File: src/rtl/spi_copy_sched.sv
// Arbitrates two flash-to-SPRAM copy requesters over one SPI read FIFO.
// Each copy writes exactly the latched word count, then drains FIFO prefetch.
module spi_copy_sched #(
  parameter int LEN_W      = 14,
  parameter int FLUSH_CYC  = 16,
  parameter int START_HOLD = 4
) (
  input  logic             clk,
  input  logic             reset,
  input  logic [1:0]       i_req,
  input  logic [23:0]      i_flash_addr0,
  input  logic [23:0]      i_flash_addr1,
  input  logic [LEN_W-1:0] i_spram_addr0,
  input  logic [LEN_W-1:0] i_spram_addr1,
  input  logic [LEN_W-1:0] i_len0,
  input  logic [LEN_W-1:0] i_len1,
  output logic [1:0]       o_grant,
  output logic [1:0]       o_done,
  output logic             o_busy,
  output logic             o_fill,
  output logic [23:0]      o_flash_addr,
  input  logic             i_fifo_empty,
  input  logic             i_word_en,
  input  logic [31:0]      i_word,
  output logic             o_spram_we,
  output logic [LEN_W-1:0] o_spram_addr,
  output logic [31:0]      o_spram_wdata
);

  localparam int HOLD_W = $clog2(START_HOLD + 1);
  localparam int IDLE_W = $clog2(FLUSH_CYC + 1);

  typedef enum logic [2:0] {
    S_IDLE  = 3'd0,
    S_GRANT = 3'd1,
    S_START = 3'd2,
    S_RUN   = 3'd3,
    S_DRAIN = 3'd4,
    S_DONE  = 3'd5
  } state_t;

  state_t             state_r, state_s;
  logic               rr_ptr_r, win_r, win_s, win_nx_s;
  logic               accept_s, idle_cyc_s, fill_nx_s, grant_nx_s;
  logic [23:0]        flash_addr_r, sel_flash_s;
  logic [LEN_W-1:0]   wptr_r, rem_r, sel_spram_s, sel_len_s;
  logic [HOLD_W-1:0]  hold_cnt_r;
  logic [IDLE_W-1:0]  idle_cnt_r;

  // Arbitration winner, request operand select and next-state decode
  always_comb begin
    state_s = state_r;
    if (i_req[rr_ptr_r]) win_s = rr_ptr_r;
    else                 win_s = ~rr_ptr_r;
    if (state_r == S_IDLE) win_nx_s = win_s;
    else                   win_nx_s = win_r;
    sel_flash_s = win_r ? i_flash_addr1 : i_flash_addr0;
    sel_spram_s = win_r ? i_spram_addr1 : i_spram_addr0;
    sel_len_s   = win_r ? i_len1        : i_len0;
    accept_s    = (state_r == S_RUN) && i_word_en;
    idle_cyc_s  = i_fifo_empty && !i_word_en;
    case (state_r)
      S_IDLE: begin
        if (|i_req) state_s = S_GRANT;
        else        state_s = S_IDLE;
      end
      S_GRANT: begin
        if (sel_len_s == LEN_W'(0)) state_s = S_DONE;
        else                        state_s = S_START;
      end
      S_START: begin
        if (hold_cnt_r == HOLD_W'(START_HOLD - 1)) state_s = S_RUN;
        else                                       state_s = S_START;
      end
      S_RUN: begin
        if (accept_s && (rem_r == LEN_W'(1))) state_s = S_DRAIN;
        else                                  state_s = S_RUN;
      end
      S_DRAIN: begin
        if (idle_cyc_s && (idle_cnt_r == IDLE_W'(FLUSH_CYC - 1))) state_s = S_DONE;
        else                                                      state_s = S_DRAIN;
      end
      S_DONE:  state_s = S_IDLE;
      default: state_s = S_IDLE;
    endcase
    fill_nx_s  = (state_s == S_START) || (state_s == S_RUN);
    grant_nx_s = (state_s == S_GRANT) || fill_nx_s || (state_s == S_DRAIN);
  end

  // State, transfer bookkeeping and registered outputs
  always_ff @(posedge clk) begin
    if (reset) begin
      state_r       <= S_IDLE;
      rr_ptr_r      <= 1'b0;
      win_r         <= 1'b0;
      flash_addr_r  <= 24'd0;
      wptr_r        <= LEN_W'(0);
      rem_r         <= LEN_W'(0);
      hold_cnt_r    <= HOLD_W'(0);
      idle_cnt_r    <= IDLE_W'(0);
      o_grant       <= 2'b00;
      o_done        <= 2'b00;
      o_busy        <= 1'b0;
      o_fill        <= 1'b0;
      o_flash_addr  <= 24'd0;
      o_spram_we    <= 1'b0;
      o_spram_addr  <= LEN_W'(0);
      o_spram_wdata <= 32'd0;
    end else begin
      state_r <= state_s;
      if ((state_r == S_IDLE) && (|i_req)) begin
        win_r    <= win_s;
        rr_ptr_r <= ~win_s;
      end
      if (state_r == S_GRANT) begin
        flash_addr_r <= sel_flash_s;
        wptr_r       <= sel_spram_s;
        rem_r        <= sel_len_s;
        hold_cnt_r   <= HOLD_W'(0);
      end else if (state_r == S_START) begin
        hold_cnt_r <= hold_cnt_r + HOLD_W'(1);
      end
      // Words outside RUN (START overrun, DRAIN prefetch) never reach SPRAM
      if (accept_s) begin
        wptr_r <= wptr_r + LEN_W'(1);
        rem_r  <= rem_r - LEN_W'(1);
      end
      if ((state_r == S_DRAIN) && idle_cyc_s) idle_cnt_r <= idle_cnt_r + IDLE_W'(1);
      else                                    idle_cnt_r <= IDLE_W'(0);

      o_busy  <= (state_s != S_IDLE);
      o_fill  <= fill_nx_s;
      o_grant <= grant_nx_s ? {win_nx_s, ~win_nx_s} : 2'b00;
      o_done  <= (state_s == S_DONE) ? {win_r, ~win_r} : 2'b00;
      if (fill_nx_s) o_flash_addr <= (state_r == S_GRANT) ? sel_flash_s : flash_addr_r;
      else           o_flash_addr <= 24'd0;
      o_spram_we    <= accept_s;
      o_spram_addr  <= accept_s ? wptr_r : LEN_W'(0);
      o_spram_wdata <= accept_s ? i_word : 32'd0;
    end
  end

endmodule

File: config.mk
export PLATFORM = ihp-sg13g2
export DESIGN_NAME = spi_copy_sched
export DESIGN_NICKNAME = d
export VERILOG_FILES = /design/src/rtl/spi_copy_sched.sv
export SDC_FILE = /design/constraint.sdc
export NUM_CORES = 1
export LEC_CHECK = 0
export BUFFER_PORTS_ARGS = -buffer_cell sg13g2_buf_2
export CAP_MARGIN = 10
export CORE_ASPECT_RATIO = 0.7
export CORE_MARGIN = 20
export CORE_UTILIZATION = 52
export CTS_CLUSTER_DIAMETER = 30
export DETAILED_ROUTE_END_ITERATION = 10
export GPL_TIMING_DRIVEN = 0
export HOLD_SLACK_MARGIN = 0.03
export PLACE_DENSITY_LB_ADDON = 0.05
export SLEW_MARGIN = 0
export SYNTH_ARGS = -nofsm -noshare
export SYNTH_HDL_FRONTEND = slang
export SYNTH_SLANG_ARGS = --single-unit
File: constraint.sdc
create_clock -name clk -period 1.4 [get_ports clk]
set_input_delay 0.07 -clock clk [delete_from_list [all_inputs] [get_ports clk]]
set_output_delay 0.07 -clock clk [all_outputs]
set_load 0.05 [all_outputs]
==> run summary, run 1 <==
CP max FO = 8
Net Sw Frac = 20.1%
Max stage delay cell, worst path = nor4_2
Worst R2R Path Depth = 10
Startpoint Class = flop
Layout fillers = 653
#FFs+latches synth = 141
Maximum operating frequency = 691 MHz
Max Buffers Root-to-Sink = 3
CTS H-tree lvls = 5
Hpwl dp = 24300 um
Core Area = 0.0219 mm2
Static leakage = 373 nW
Vias = 6871
Die X = 222 um
Final WL = 37800 um
Hold wc startpoint = i_len1[1]
PwrDens = 653 mW/mm2
Library cells used by synthesis = 34
Critical path arrival = 1.69 ns
GRT Residual Overflow = 0
Fin cells = 1220
Root Buffer = buf_8
Clock power share = 39.7%
Synth warn = 1
Wire length per cell = 31.0 um
Gate power share = 13.5%
Synth Cell Area = 0.0120 mm2
Metal3 Track Usage GR = 19.8%
Sw Pwr = 2.53 mW
Die Y = 167 um
Slowest stage delay, CP = 0.22 ns
Reg clk slew, reported paths = 0.03 ns
Final worst slack = -0.0480 ns
Most frequent cells in the layout = buf_2 (237), tiehi (141), dfrbpq_1 (139)
# Taps = 0
Reg2reg setup slack = -0.05 ns
Worst path buffer plus inverter count = 5
Final Core Density = 87.9%
Minimum clock period = 1.45 ns
GR Layer Usage Metal4 = 0.540%
Total clock sinks = 141
Max-fanout violation count = 1
DRC errors left = 0
Max cap viols = 0
R2R Path End = o_flash_addr[6]$_SDFF_PP0_
GRT busiest layer = Metal2
Pin slew with the least headroom to its limit = 0.287 ns
Die ar. = 0.0371 mm2
CTS tree = done
RSZ-0062 raised after global routing = true
Outcome = finished, violations left
Dpl cells = 1038
Setup-failing EPs final = 25
Area Overhead vs Synth = 60.1%
Worst-case headroom to the max-slew limit = 88.6%
Critical path class = reg -> reg
Layout cell share with drive strength beyond 1 = 30.0%
Total CTS buffers = 49
Antenna diodes = 0
Cell family with most CP delay = simple AND/OR/NAND/NOR gates
Number of nets in the layout = 1351
GP Congestion = 0.547
Worst skew pair latency = 0.37 ns
Vias/cell = 5.63
Peak supply drop = 0.0104 V
Failing checks = max-fanout violations, negative setup slack
DRT antenna net count = 0
Initial antenna violation count = 0
HP Class = in -> reg
All-Layer GR Usage = 13.0%
Pin count of the biggest net entering global routing = 17
Internal = 10.1 mW
Period utilisation layout = 103%
Pins over their slew limit = 0
Hold path endpoint = rem_r[1]$_SDFFE_PP0P_
Worst-path cell chain = buf_16, buf_16, mux2_1, nor4_2, a21oi_2, nand2b_2, buf_8, buf_8, buf_16, and2_1
Hold Vio Cnt, Final = 0
Worst Setup End Kind = flop
Worst clock skew = 0.0122 ns
Syn_area_per_cell = 18.7 um2
I/O Buffers = 218
Most frequent CP cell = buf_16
Initial core utilization = 54.9%
Worst Path Required = 1.65 ns
FP Rows = 32
Pre-CTS setup slack = -0.612 ns
1st-iter DRT viols = 430
Sequential Power Share = 46.8%
Sequential fraction of the synthesis area = 57.3%
R2R Path Start = win_r$_SDFFE_PP0P_
I/O Pins = 219
Vias in the first global route = 6791
Pwr Total = 12.6 mW
GRT Metal2 Usage = 33.0%
First-pass GRT wire length = 53700 um
Commonest non-fill, non-tap cell in the layout = buf_2
WHS Path Cells = 4
Gate Count Post-Synth = 644
Drt first pass iters = 5
[worst register-to-register path, stage delays in order, from the launching register on]
cell,delay (ns)
dfrbpq_2,0.21
buf_16,0.08
buf_16,0.07
mux2_1,0.17
nor4_2,0.22
a21oi_2,0.11
nand2b_2,0.14
buf_8,0.11
buf_8,0.08
buf_16,0.07
and2_1,0.08
[flip-flops by register name (all words and copies together) (netlist names), 3 cells and up]
name / count
o_spram_wdata: 32
flash_addr_r: 24
o_flash_addr: 24
o_spram_addr: 14
rem_r: 14
wptr_r: 14
idle_cnt_r: 5
hold_cnt_r: 3
[cells by family after synthesis]
logic type,after synthesis,synth area share (%)
AO/OA/AOI/OAI,79,6.58
XOR/XNOR,6,0.723
buffers and inverters,59,5.02
flip-flops,141,57.3
multiplexers,49,7.38
other,1,0.0602
AND/OR/NAND/NOR,309,22.9
[through the flow]
| step | setup TNS (ns) | hold WS (ns) | area (um2) |
|---|---|---|---|
| 2_1_floorplan | 0 | 0.157 | 13100 |
| 3_3_place_gp | -1.20 | 0.221 | 15000 |
| 3_5_place_dp | -35.50 | 0.221 | 15300 |
| 4_1_cts | -0.391 | 0.0304 | 18800 |
| 5_1_grt | -2.63 | 0.0469 | 19300 |
| 6_report | -0.640 | 0.0470 | 19300 |
[cell usage after synthesis]
master    number  share of area, %
a221oi_1       7              0.84
o21ai_1       21               1.6
nand2b_1      10              0.75
buf_16         1              0.38
nand3b_1       2              0.21
and2_1        77               5.8
nor2b_1       15               1.1
nand4_1        5              0.45
mux2_1        49               7.4
nand2_2        2              0.18
xnor2_1        2              0.24
a21oi_2        1              0.12
a22oi_1       10              0.90
nor2_2         3              0.27
nor4_2         5              0.90
buf_2         19               1.4
buf_4          6              0.72
tiehi          1             0.060
xor2_1         4              0.48
buf_8          5              0.98
nand3_1       13              0.98
a21o_1         4              0.42
inv_1         12              0.54
nor2_1        85               5.1
nor3_1        54               4.1
buf_1         16              0.96
and4_1         2              0.24
and3_1         5              0.53
nand2_1       17               1.0
a21oi_1       36               2.7
or4_1          1              0.12
dfrbpq_1     141                57
nor4_1        10              0.90
or2_1          3              0.23
[final cells by class]
class | instances | area, um2 | area share [%]
flip-flops and latches | 141 | 6910 | 35.8
inverters | 12 | 67.1 | 0.348
clock buffers | 49 | 1500 | 7.80
tie cells | 141 | 1020 | 5.31
repair buffers | 376 | 4370 | 22.7
plain buffers | 45 | 689 | 3.57
multi-input cells | 443 | 4650 | 24.1
clock inverters | 13 | 70.8 | 0.367
[per-layer routing]
metal   share of wire (%)  wire length, um
Metal2                 52            19700
Metal3                 42            16000
Metal4                5.5             2090
Metal5               0.16               61
[worst max-delay path by stage]
stage / start / endpoint / cells past startpoint
detailed placement: win_r$_SDFFE_PP0P_ / rem_r[8]$_SDFFE_PP0P_ / 10
global placement: win_r$_SDFFE_PP0P_ / o_flash_addr[20]$_SDFF_PP0_ / 8
global route: win_r$_SDFFE_PP0P_ / o_flash_addr[6]$_SDFF_PP0_ / 10
floorplan: o_fill$_SDFF_PP0_ / o_grant[0]$_SDFF_PP0_ / 7
CTS: win_r$_SDFFE_PP0P_ / o_flash_addr[20]$_SDFF_PP0_ / 11
finish: win_r$_SDFFE_PP0P_ / o_flash_addr[6]$_SDFF_PP0_ / 10
[repair_timing]
action	in CTS	in global routing
gates cloned	0	0
resized for setup	74	44
pin swaps	10	16
hold buffers	88	0
setup buffers	13	21
endpoints found under the hold margin	60	0
endpoints found under the setup margin	127	103
[power groups by stage]
| stage | combinational (mW) | clock [mW] | sequential (mW) |
|---|---|---|---|
| floorplan | 0.685 | 0 | 6.01 |
| global placement | 1.18 | 0 | 5.91 |
| detailed placement | 1.25 | 0 | 5.92 |
| CTS | 1.57 | 4.91 | 5.88 |
| global route | 1.81 | 5.17 | 5.90 |
| finish | 1.70 | 5.00 | 5.89 |
(Power assumes the default switching activity.)
==> run 2: changes to the inputs <==
Settings changed: ABC_AREA from default to 1.
==> run 2 against run 1 <==
Clock skew is 0.0033 ns lower. Critical path type unchanged. The flow still finishes with violations (max-fanout violations, negative setup slack). Synthesized cell count is 8.1% higher. First-iteration DRC count rose by 45%. Total power up 1.6%. Non-clock buffer count is 12 higher. Worst hold slack better by 0.0023 ns. Final area down 0.87%. Via count increased by 8.5%. Largest cell class unchanged. Routed wire length up 4.8%.
==> run summary, run 2 <==
Outcome = finished, violations left
Failing checks = max-fanout violations, negative setup slack
Critical path arrival = 1.81 ns
Die Y = 165 um
Total clock sinks = 141
Critical path class = reg -> reg
Post-synthesis xor/xnor area fraction = 0.126%
Sequential Power Share = 46.2%
Max-fanout violation count = 1
Pin slew with the least headroom to its limit = 0.264 ns
I/O Buffers = 218
Area after DPL = 0.0148 mm2
Startpoint Class = flop
PwrDens = 669 mW/mm2
Reg clk slew, reported paths = 0.03 ns
Die ar. = 0.0359 mm2
CTS H-tree lvls = 5
Pins over their slew limit = 0
Commonest non-fill, non-tap cell in the layout = buf_2
CTS tree = done
Hold Vio Cnt, Final = 0
All-Layer GR Usage = 13.6%
Largest family of logic cells by synthesized area = simple AND/OR/NAND/NOR gates
Largest register FFs = 32
Max stage delay cell, worst path = dfrbpq_2
1st-iter DRT viols = 622
Period utilisation layout = 113%
Ys flop type = dfrbpq_1
Number of nets in the layout = 1426
Regs by FF count = o_spram_wdata: 32 flops, flash_addr_r: 24 flops, o_flash_addr: 24 flops
Most numerous cell in the Yosys netlist = dfrbpq_1
Ranking of synthesized cells by area = dfrbpq_1 (60%), a21oi_1 (6.9%), nor2_1 (6.7%)
GRT Residual Overflow = 0
Worst clock skew = 0.00884 ns
Synth Cell Area = 0.0116 mm2
I/O Pins = 219
Layout cell share with drive strength beyond 1 = 29.7%
RSZ-0062 raised after global routing = true
Synth warn = 1
GP Congestion = 0.574
Core Area = 0.0215 mm2
Die X = 218 um
Final worst slack = -0.182 ns
FP Rows = 32
Drt first pass iters = 4
Worst-path cell chain = buf_8, buf_16, buf_1, mux2_1, nand2b_1, nor2_2, a21oi_2, nand2b_1, buf_2, nor3_2, nor3_1
Final TNS setup = -4.64 ns
Library cells used by synthesis = 28
Static leakage = 352 nW
Cell family with most CP delay = simple AND/OR/NAND/NOR gates
Synth area leader = dfrbpq_1
Top cell type's share of synthesized area = 59.8%
Most frequent cells in the layout = buf_2 (233), tiehi (141), dfrbpq_1 (136)
DRC errors left = 0
Initial core utilization = 53.8%
DRT antenna net count = 0
Initial antenna violation count = 0
Synth cell count leaders = dfrbpq_1 (141), nor2_1 (107), a21oi_1 (88)
Worst path buffer plus inverter count = 4
Final WL = 39600 um
Gate power share = 15.2%
Maximum operating frequency = 632 MHz
Most flops, register = o_spram_wdata
Wire length per cell = 30.6 um
Post-synthesis mux area share = 1.26%
#FFs+latches synth = 141
Area Overhead vs Synth = 65.5%
Layout fillers = 609
CP max FO = 5
Post-route cell area = 0.0191 mm2
Internal = 10.1 mW
Antenna diodes = 0
Simple-Gate Fraction of Synth Area = 22.0%
Hpwl dp = 22800 um
Gate Count Post-Synth = 696
# Taps = 0
Slowest stage delay, CP = 0.20 ns
Syn_area_per_cell = 16.6 um2
Worst Setup End Kind = flop
Minimum clock period = 1.58 ns
Area fraction in compound gates after synthesis = 11.6%
Pin count of the biggest net entering global routing = 17
Worst skew pair latency = 0.37 ns
Root Buffer = buf_8
Setup-failing EPs final = 40
Vias in the first global route = 7018
Worst Path Required = 1.63 ns
Vias/cell = 5.76
Max cap viols = 0
Net Sw Frac = 21.1%
Total CTS buffers = 49
Most frequent CP cell = nand2b_1
Max Buffers Root-to-Sink = 3
Vias = 7455
Clock power share = 38.6%
Peak supply drop = 0.0172 V
First-pass GRT wire length = 54100 um
Worst-case headroom to the max-slew limit = 89.5%
Sw Pwr = 2.70 mW
HP Class = in -> reg
Sequential fraction of the synthesis area = 59.8%
==> run 2: changes by cell type in the layout (fill, tap and decap cells not counted), moves of 10 or more <==
cell,delta
a21oi_1,+48
nor3_1,-28
and2_1,-74
dlygate4sd3_1,+11
nand2_1,+59
nand2b_1,+18
nor2_2,+27
nor2b_1,+26
inv_1,+37
buf_1,+15
buf_8,-10
o21ai_1,+10
mux2_1,-41
==> run 2: path summary, 6_finish.rpt <==
check | startpoint | endpoint | depth (start not counted) | slack (ns)
setup / recovery | win_r$_SDFFE_PP0P_ | o_grant[1]$_SDFF_PP0_ | 11 | -0.18
hold / removal | i_spram_addr1[11] | wptr_r[11]$_SDFFE_PP0P_ | 4 | 0.05
setup reg to reg | win_r$_SDFFE_PP0P_ | o_grant[1]$_SDFF_PP0_ | 11 | -0.18
hold reg to reg | idle_cnt_r[0]$_SDFF_PP0_ | idle_cnt_r[0]$_SDFF_PP0_ | 1 | 0.27
==> run 2: cells by family after synthesis <==
logic type	after synthesis
AOI/OAI and AO/OA	140
xor gates and xnor gates	1
buffers and inverters	92
DFF	141
muxes	8
other	1
and+or+nand+nor	313
==> run 2: power groups by stage <==
stage	logic [mW]	registers (mW)	clock network [mW]
6_report	1.95	5.90	4.94
5_1_grt	2.07	5.91	5.12
4_1_cts	1.65	5.88	4.89
3_5_place_dp	1.26	5.92	0
3_3_place_gp	1.19	5.92	0
2_1_floorplan	0.691	6.01	0
==> run 2: area by class of cell <==
type | instances | area [um2] | area share [%]
Clock buffer | 49 | 1500 | 7.87
Clock inverter | 13 | 70.8 | 0.370
Multi-Input combinational cell | 462 | 4260 | 22.3
Tie cell | 141 | 1020 | 5.35
Sequential cell | 141 | 6920 | 36.2
Inverter | 56 | 330 | 1.73
Timing Repair Buffer | 398 | 4620 | 24.2
Buffer | 35 | 394 | 2.06
==> run 2: stage by stage <==
stage	hold WS, ns	cells	util, %	setup WS, ns	power [mW]
floorplan	0.160	836	-	0.00993	6.70
global placement	0.223	1054	67.7	-0.357	7.11
detailed placement	0.224	1090	69.0	-0.730	7.18
CTS	0.0309	1278	86.8	-0.0187	12.4
global route	0.0425	1295	89.0	-0.269	13.1
finish	0.0493	1295	89.0	-0.182	12.8
==> run 2: worst reg2reg max path: stages (launching register included) <==
cell      delay (ns)
dfrbpq_2        0.20
buf_8           0.08
buf_16          0.07
buf_1           0.10
mux2_1          0.20
nand2b_1        0.14
nor2_2          0.12
a21oi_2         0.09
nand2b_1        0.14
buf_2           0.13
nor3_2          0.12
nor3_1          0.07
==> run 2: metal layers <==
layer   global-route usage [%]  vias to the layer above  part of all wire [%]  wire length [um]
Metal1                       -                     3450                     -                 -
Metal2                    36.4                     3493                    51             20200
Metal3                    19.3                      492                    39             15500
Metal4                    1.32                       20                   9.5              3740
Metal5                       0                        -                  0.26               103
==> run 2: timing repair <==
action	4_1_cts	5_1_grt
gates cloned	0	0
setup endpoints to repair	106	105
setup buffers	28	22
hold endpoints to repair	94	0
gates resized for setup	75	71
pin swaps	14	20
hold buffers	99	0
==> run 3: changes to the inputs <==
Settings changed: CORE_UTILIZATION 52 to 40.
==> run 3 against run 2 <==
The run still ends with max-fanout violations, negative setup slack unresolved. Routed wire length fell by 14%. Non-clock buffer count rose by 17. Register-to-register slack improved by 0.08 ns. Combinational power fell by 3%. Flip-flop and latch count did not move. Critical endpoint is now o_flash_addr[21]$_SDFF_PP0_. Largest cell class unchanged.
==> run summary, run 3 (synthesis gave the netlist of run 2 again) <==
Outcome = finished, violations left
Failing checks = max-fanout violations, negative setup slack
Clock power share = 38.7%
Total clock sinks = 141
Internal = 10.1 mW
Vias in the first global route = 6974
GRT Residual Overflow = 0
Minimum clock period = 1.50 ns
Hold_ws = 0.0325 ns
Period utilisation layout = 107%
Worst Setup End Kind = flop
Sequential Power Share = 46.4%
Net Sw Frac = 20.3%
Layout cell share with drive strength beyond 1 = 29.2%
Startpoint Class = flop
Max-fanout violation count = 1
Antenna diodes = 0
FP Rows = 36
Worst clock skew = 0.00855 ns
PwrDens = 656 mW/mm2
Routed Metal3 length = 14900 um
Vias = 6652
Largest register FFs = 32
Regs by FF count = o_spram_wdata: 32 flops, flash_addr_r: 24 flops, o_flash_addr: 24 flops
Final WL = 34100 um
First-pass GRT wire length = 49800 um
R2R Path Start = win_r$_SDFFE_PP0P_
Maximum operating frequency = 665 MHz
Pin slew with the least headroom to its limit = 0.283 ns
Gate power share = 14.9%
Static leakage = 684 nW
Peak supply drop = 0.0164 V
WHS Path Cells = 5
Reg2reg setup slack = -0.10 ns
Initial antenna violation count = 0
Sw Pwr = 2.58 mW
Hold wc startpoint = i_flash_addr0[13]
Most frequent cells in the layout = buf_2 (234), tiehi (141), dfrbpq_1 (136)
Root Buffer = buf_8
Wire length per cell = 26.0 um
RSZ-0062 raised after global routing = true
Die Y = 182 um
Worst-case headroom to the max-slew limit = 88.7%
Worst skew pair latency = 0.37 ns
CTS tree = done
CP max FO = 8
Die ar. = 0.0443 mm2
Final TNS setup = -2.72 ns
Pin count of the biggest net entering global routing = 17
Reg clk slew, reported paths = 0.03 ns
All-Layer GR Usage = 9.97%
Hpwl dp = 24000 um
DRT antenna net count = 0
Core Area = 0.0276 mm2
HP Class = in -> reg
Critical path arrival = 1.75 ns
# Taps = 0
Total CTS buffers = 49
Area Overhead vs Synth = 67.5%
DRC errors left = 0
Hold path endpoint = flash_addr_r[13]$_SDFF_PP0_
Vias/cell = 5.07
GP Congestion = 0.566
1st-iter DRT viols = 383
R2R Path End = o_flash_addr[21]$_SDFF_PP0_
Metal2 WL = 18300 um
Most flops, register = o_spram_wdata
Commonest non-fill, non-tap cell in the layout = buf_2
Worst R2R Path Depth = 12
I/O Buffers = 218
Final worst slack = -0.103 ns
Number of nets in the layout = 1443
Hold Vio Cnt, Final = 0
Initial core utilization = 41.9%
Metal4 wire length = 978 um
Pins over their slew limit = 0
Max cap viols = 0
Worst Path Required = 1.64 ns
Critical path class = reg -> reg
I/O Pins = 219
Die X = 243 um
CTS H-tree lvls = 5
Max Buffers Root-to-Sink = 3
Setup-failing EPs final = 32
Drt first pass iters = 4
[run 3: final cells by class]
cell class | count | area (um2)
Buffer | 35 | 403
Multi-Input combinational cell | 462 | 4250
Inverter | 56 | 337
Fill cell | 1269 | 8200
Tie cell | 141 | 1020
Sequential cell | 141 | 6920
Clock buffer | 49 | 1500
Clock inverter | 13 | 70.8
Timing Repair Buffer | 415 | 4850
[run 3: repair_timing]
item                                   CTS  global route
setup buffers                           32            27
endpoints found under the hold margin  100             0
hold buffers                           109             0
gates resized for setup                 81            72
setup endpoints to repair              119           107
gates cloned                             0             0
pin swaps                               15            27
[run 3: worst max path at each step]
stage | start | endpoint | slack [ns] | cells past startpoint
2_1_floorplan | o_fill$_SDFF_PP0_ | o_flash_addr[14]$_SDFF_PP0_ | 0.01 | 10
3_3_place_gp | win_r$_SDFFE_PP0P_ | o_flash_addr[18]$_SDFF_PP0_ | -0.43 | 10
3_5_place_dp | win_r$_SDFFE_PP0P_ | o_flash_addr[18]$_SDFF_PP0_ | -0.85 | 13
4_1_cts | win_r$_SDFFE_PP0P_ | o_flash_addr[12]$_SDFF_PP0_ | -0.07 | 13
5_1_grt | win_r$_SDFFE_PP0P_ | o_done[1]$_SDFF_PP0_ | -0.19 | 12
6_report | win_r$_SDFFE_PP0P_ | o_flash_addr[21]$_SDFF_PP0_ | -0.10 | 12
[run 3: metrics by stage]
step           setup slack (ns)  instances  utilization [%]  total power, mW  instance area, um2
3_3_place_gp             -0.427       1054             52.8             7.14               14600
2_1_floorplan           0.00993        836                -             6.70               12600
3_5_place_dp             -0.848       1090             53.7             7.21               14800
5_1_grt                  -0.192       1312             70.2             13.1               19400
6_report                 -0.103       1312             70.2             12.7               19400
4_1_cts                 -0.0691       1291             68.4             12.5               18900
[run 3: power groups by stage]
stage	Clock, mW	Combinational (mW)	Sequential, mW
CTS	4.95	1.71	5.88
global placement	0	1.22	5.92
finish	4.91	1.90	5.89
detailed placement	0	1.28	5.93
floorplan	0	0.691	6.01
global route	5.17	2.05	5.90
[run 3: worst max-delay path, stage by stage (launching register included)]
cell and delay [ns]:
dfrbpq_2 0.20, buf_8 0.08, buf_16 0.08, buf_16 0.07, o21ai_1 0.12, nand4_1 0.19, nor2_2 0.14, a21oi_2 0.08
nand2b_2 0.13, nand2_2 0.08, buf_8 0.11, buf_16 0.08, nor2_2 0.02
[run 3: layer usage]
metal	up-vias	track usage, %	part of all wire, %
Metal1	3492	-	-
Metal3	172	16.2	44
Metal5	-	0	0
Metal4	0	0.0293	2.9
Metal2	2988	24.5	54
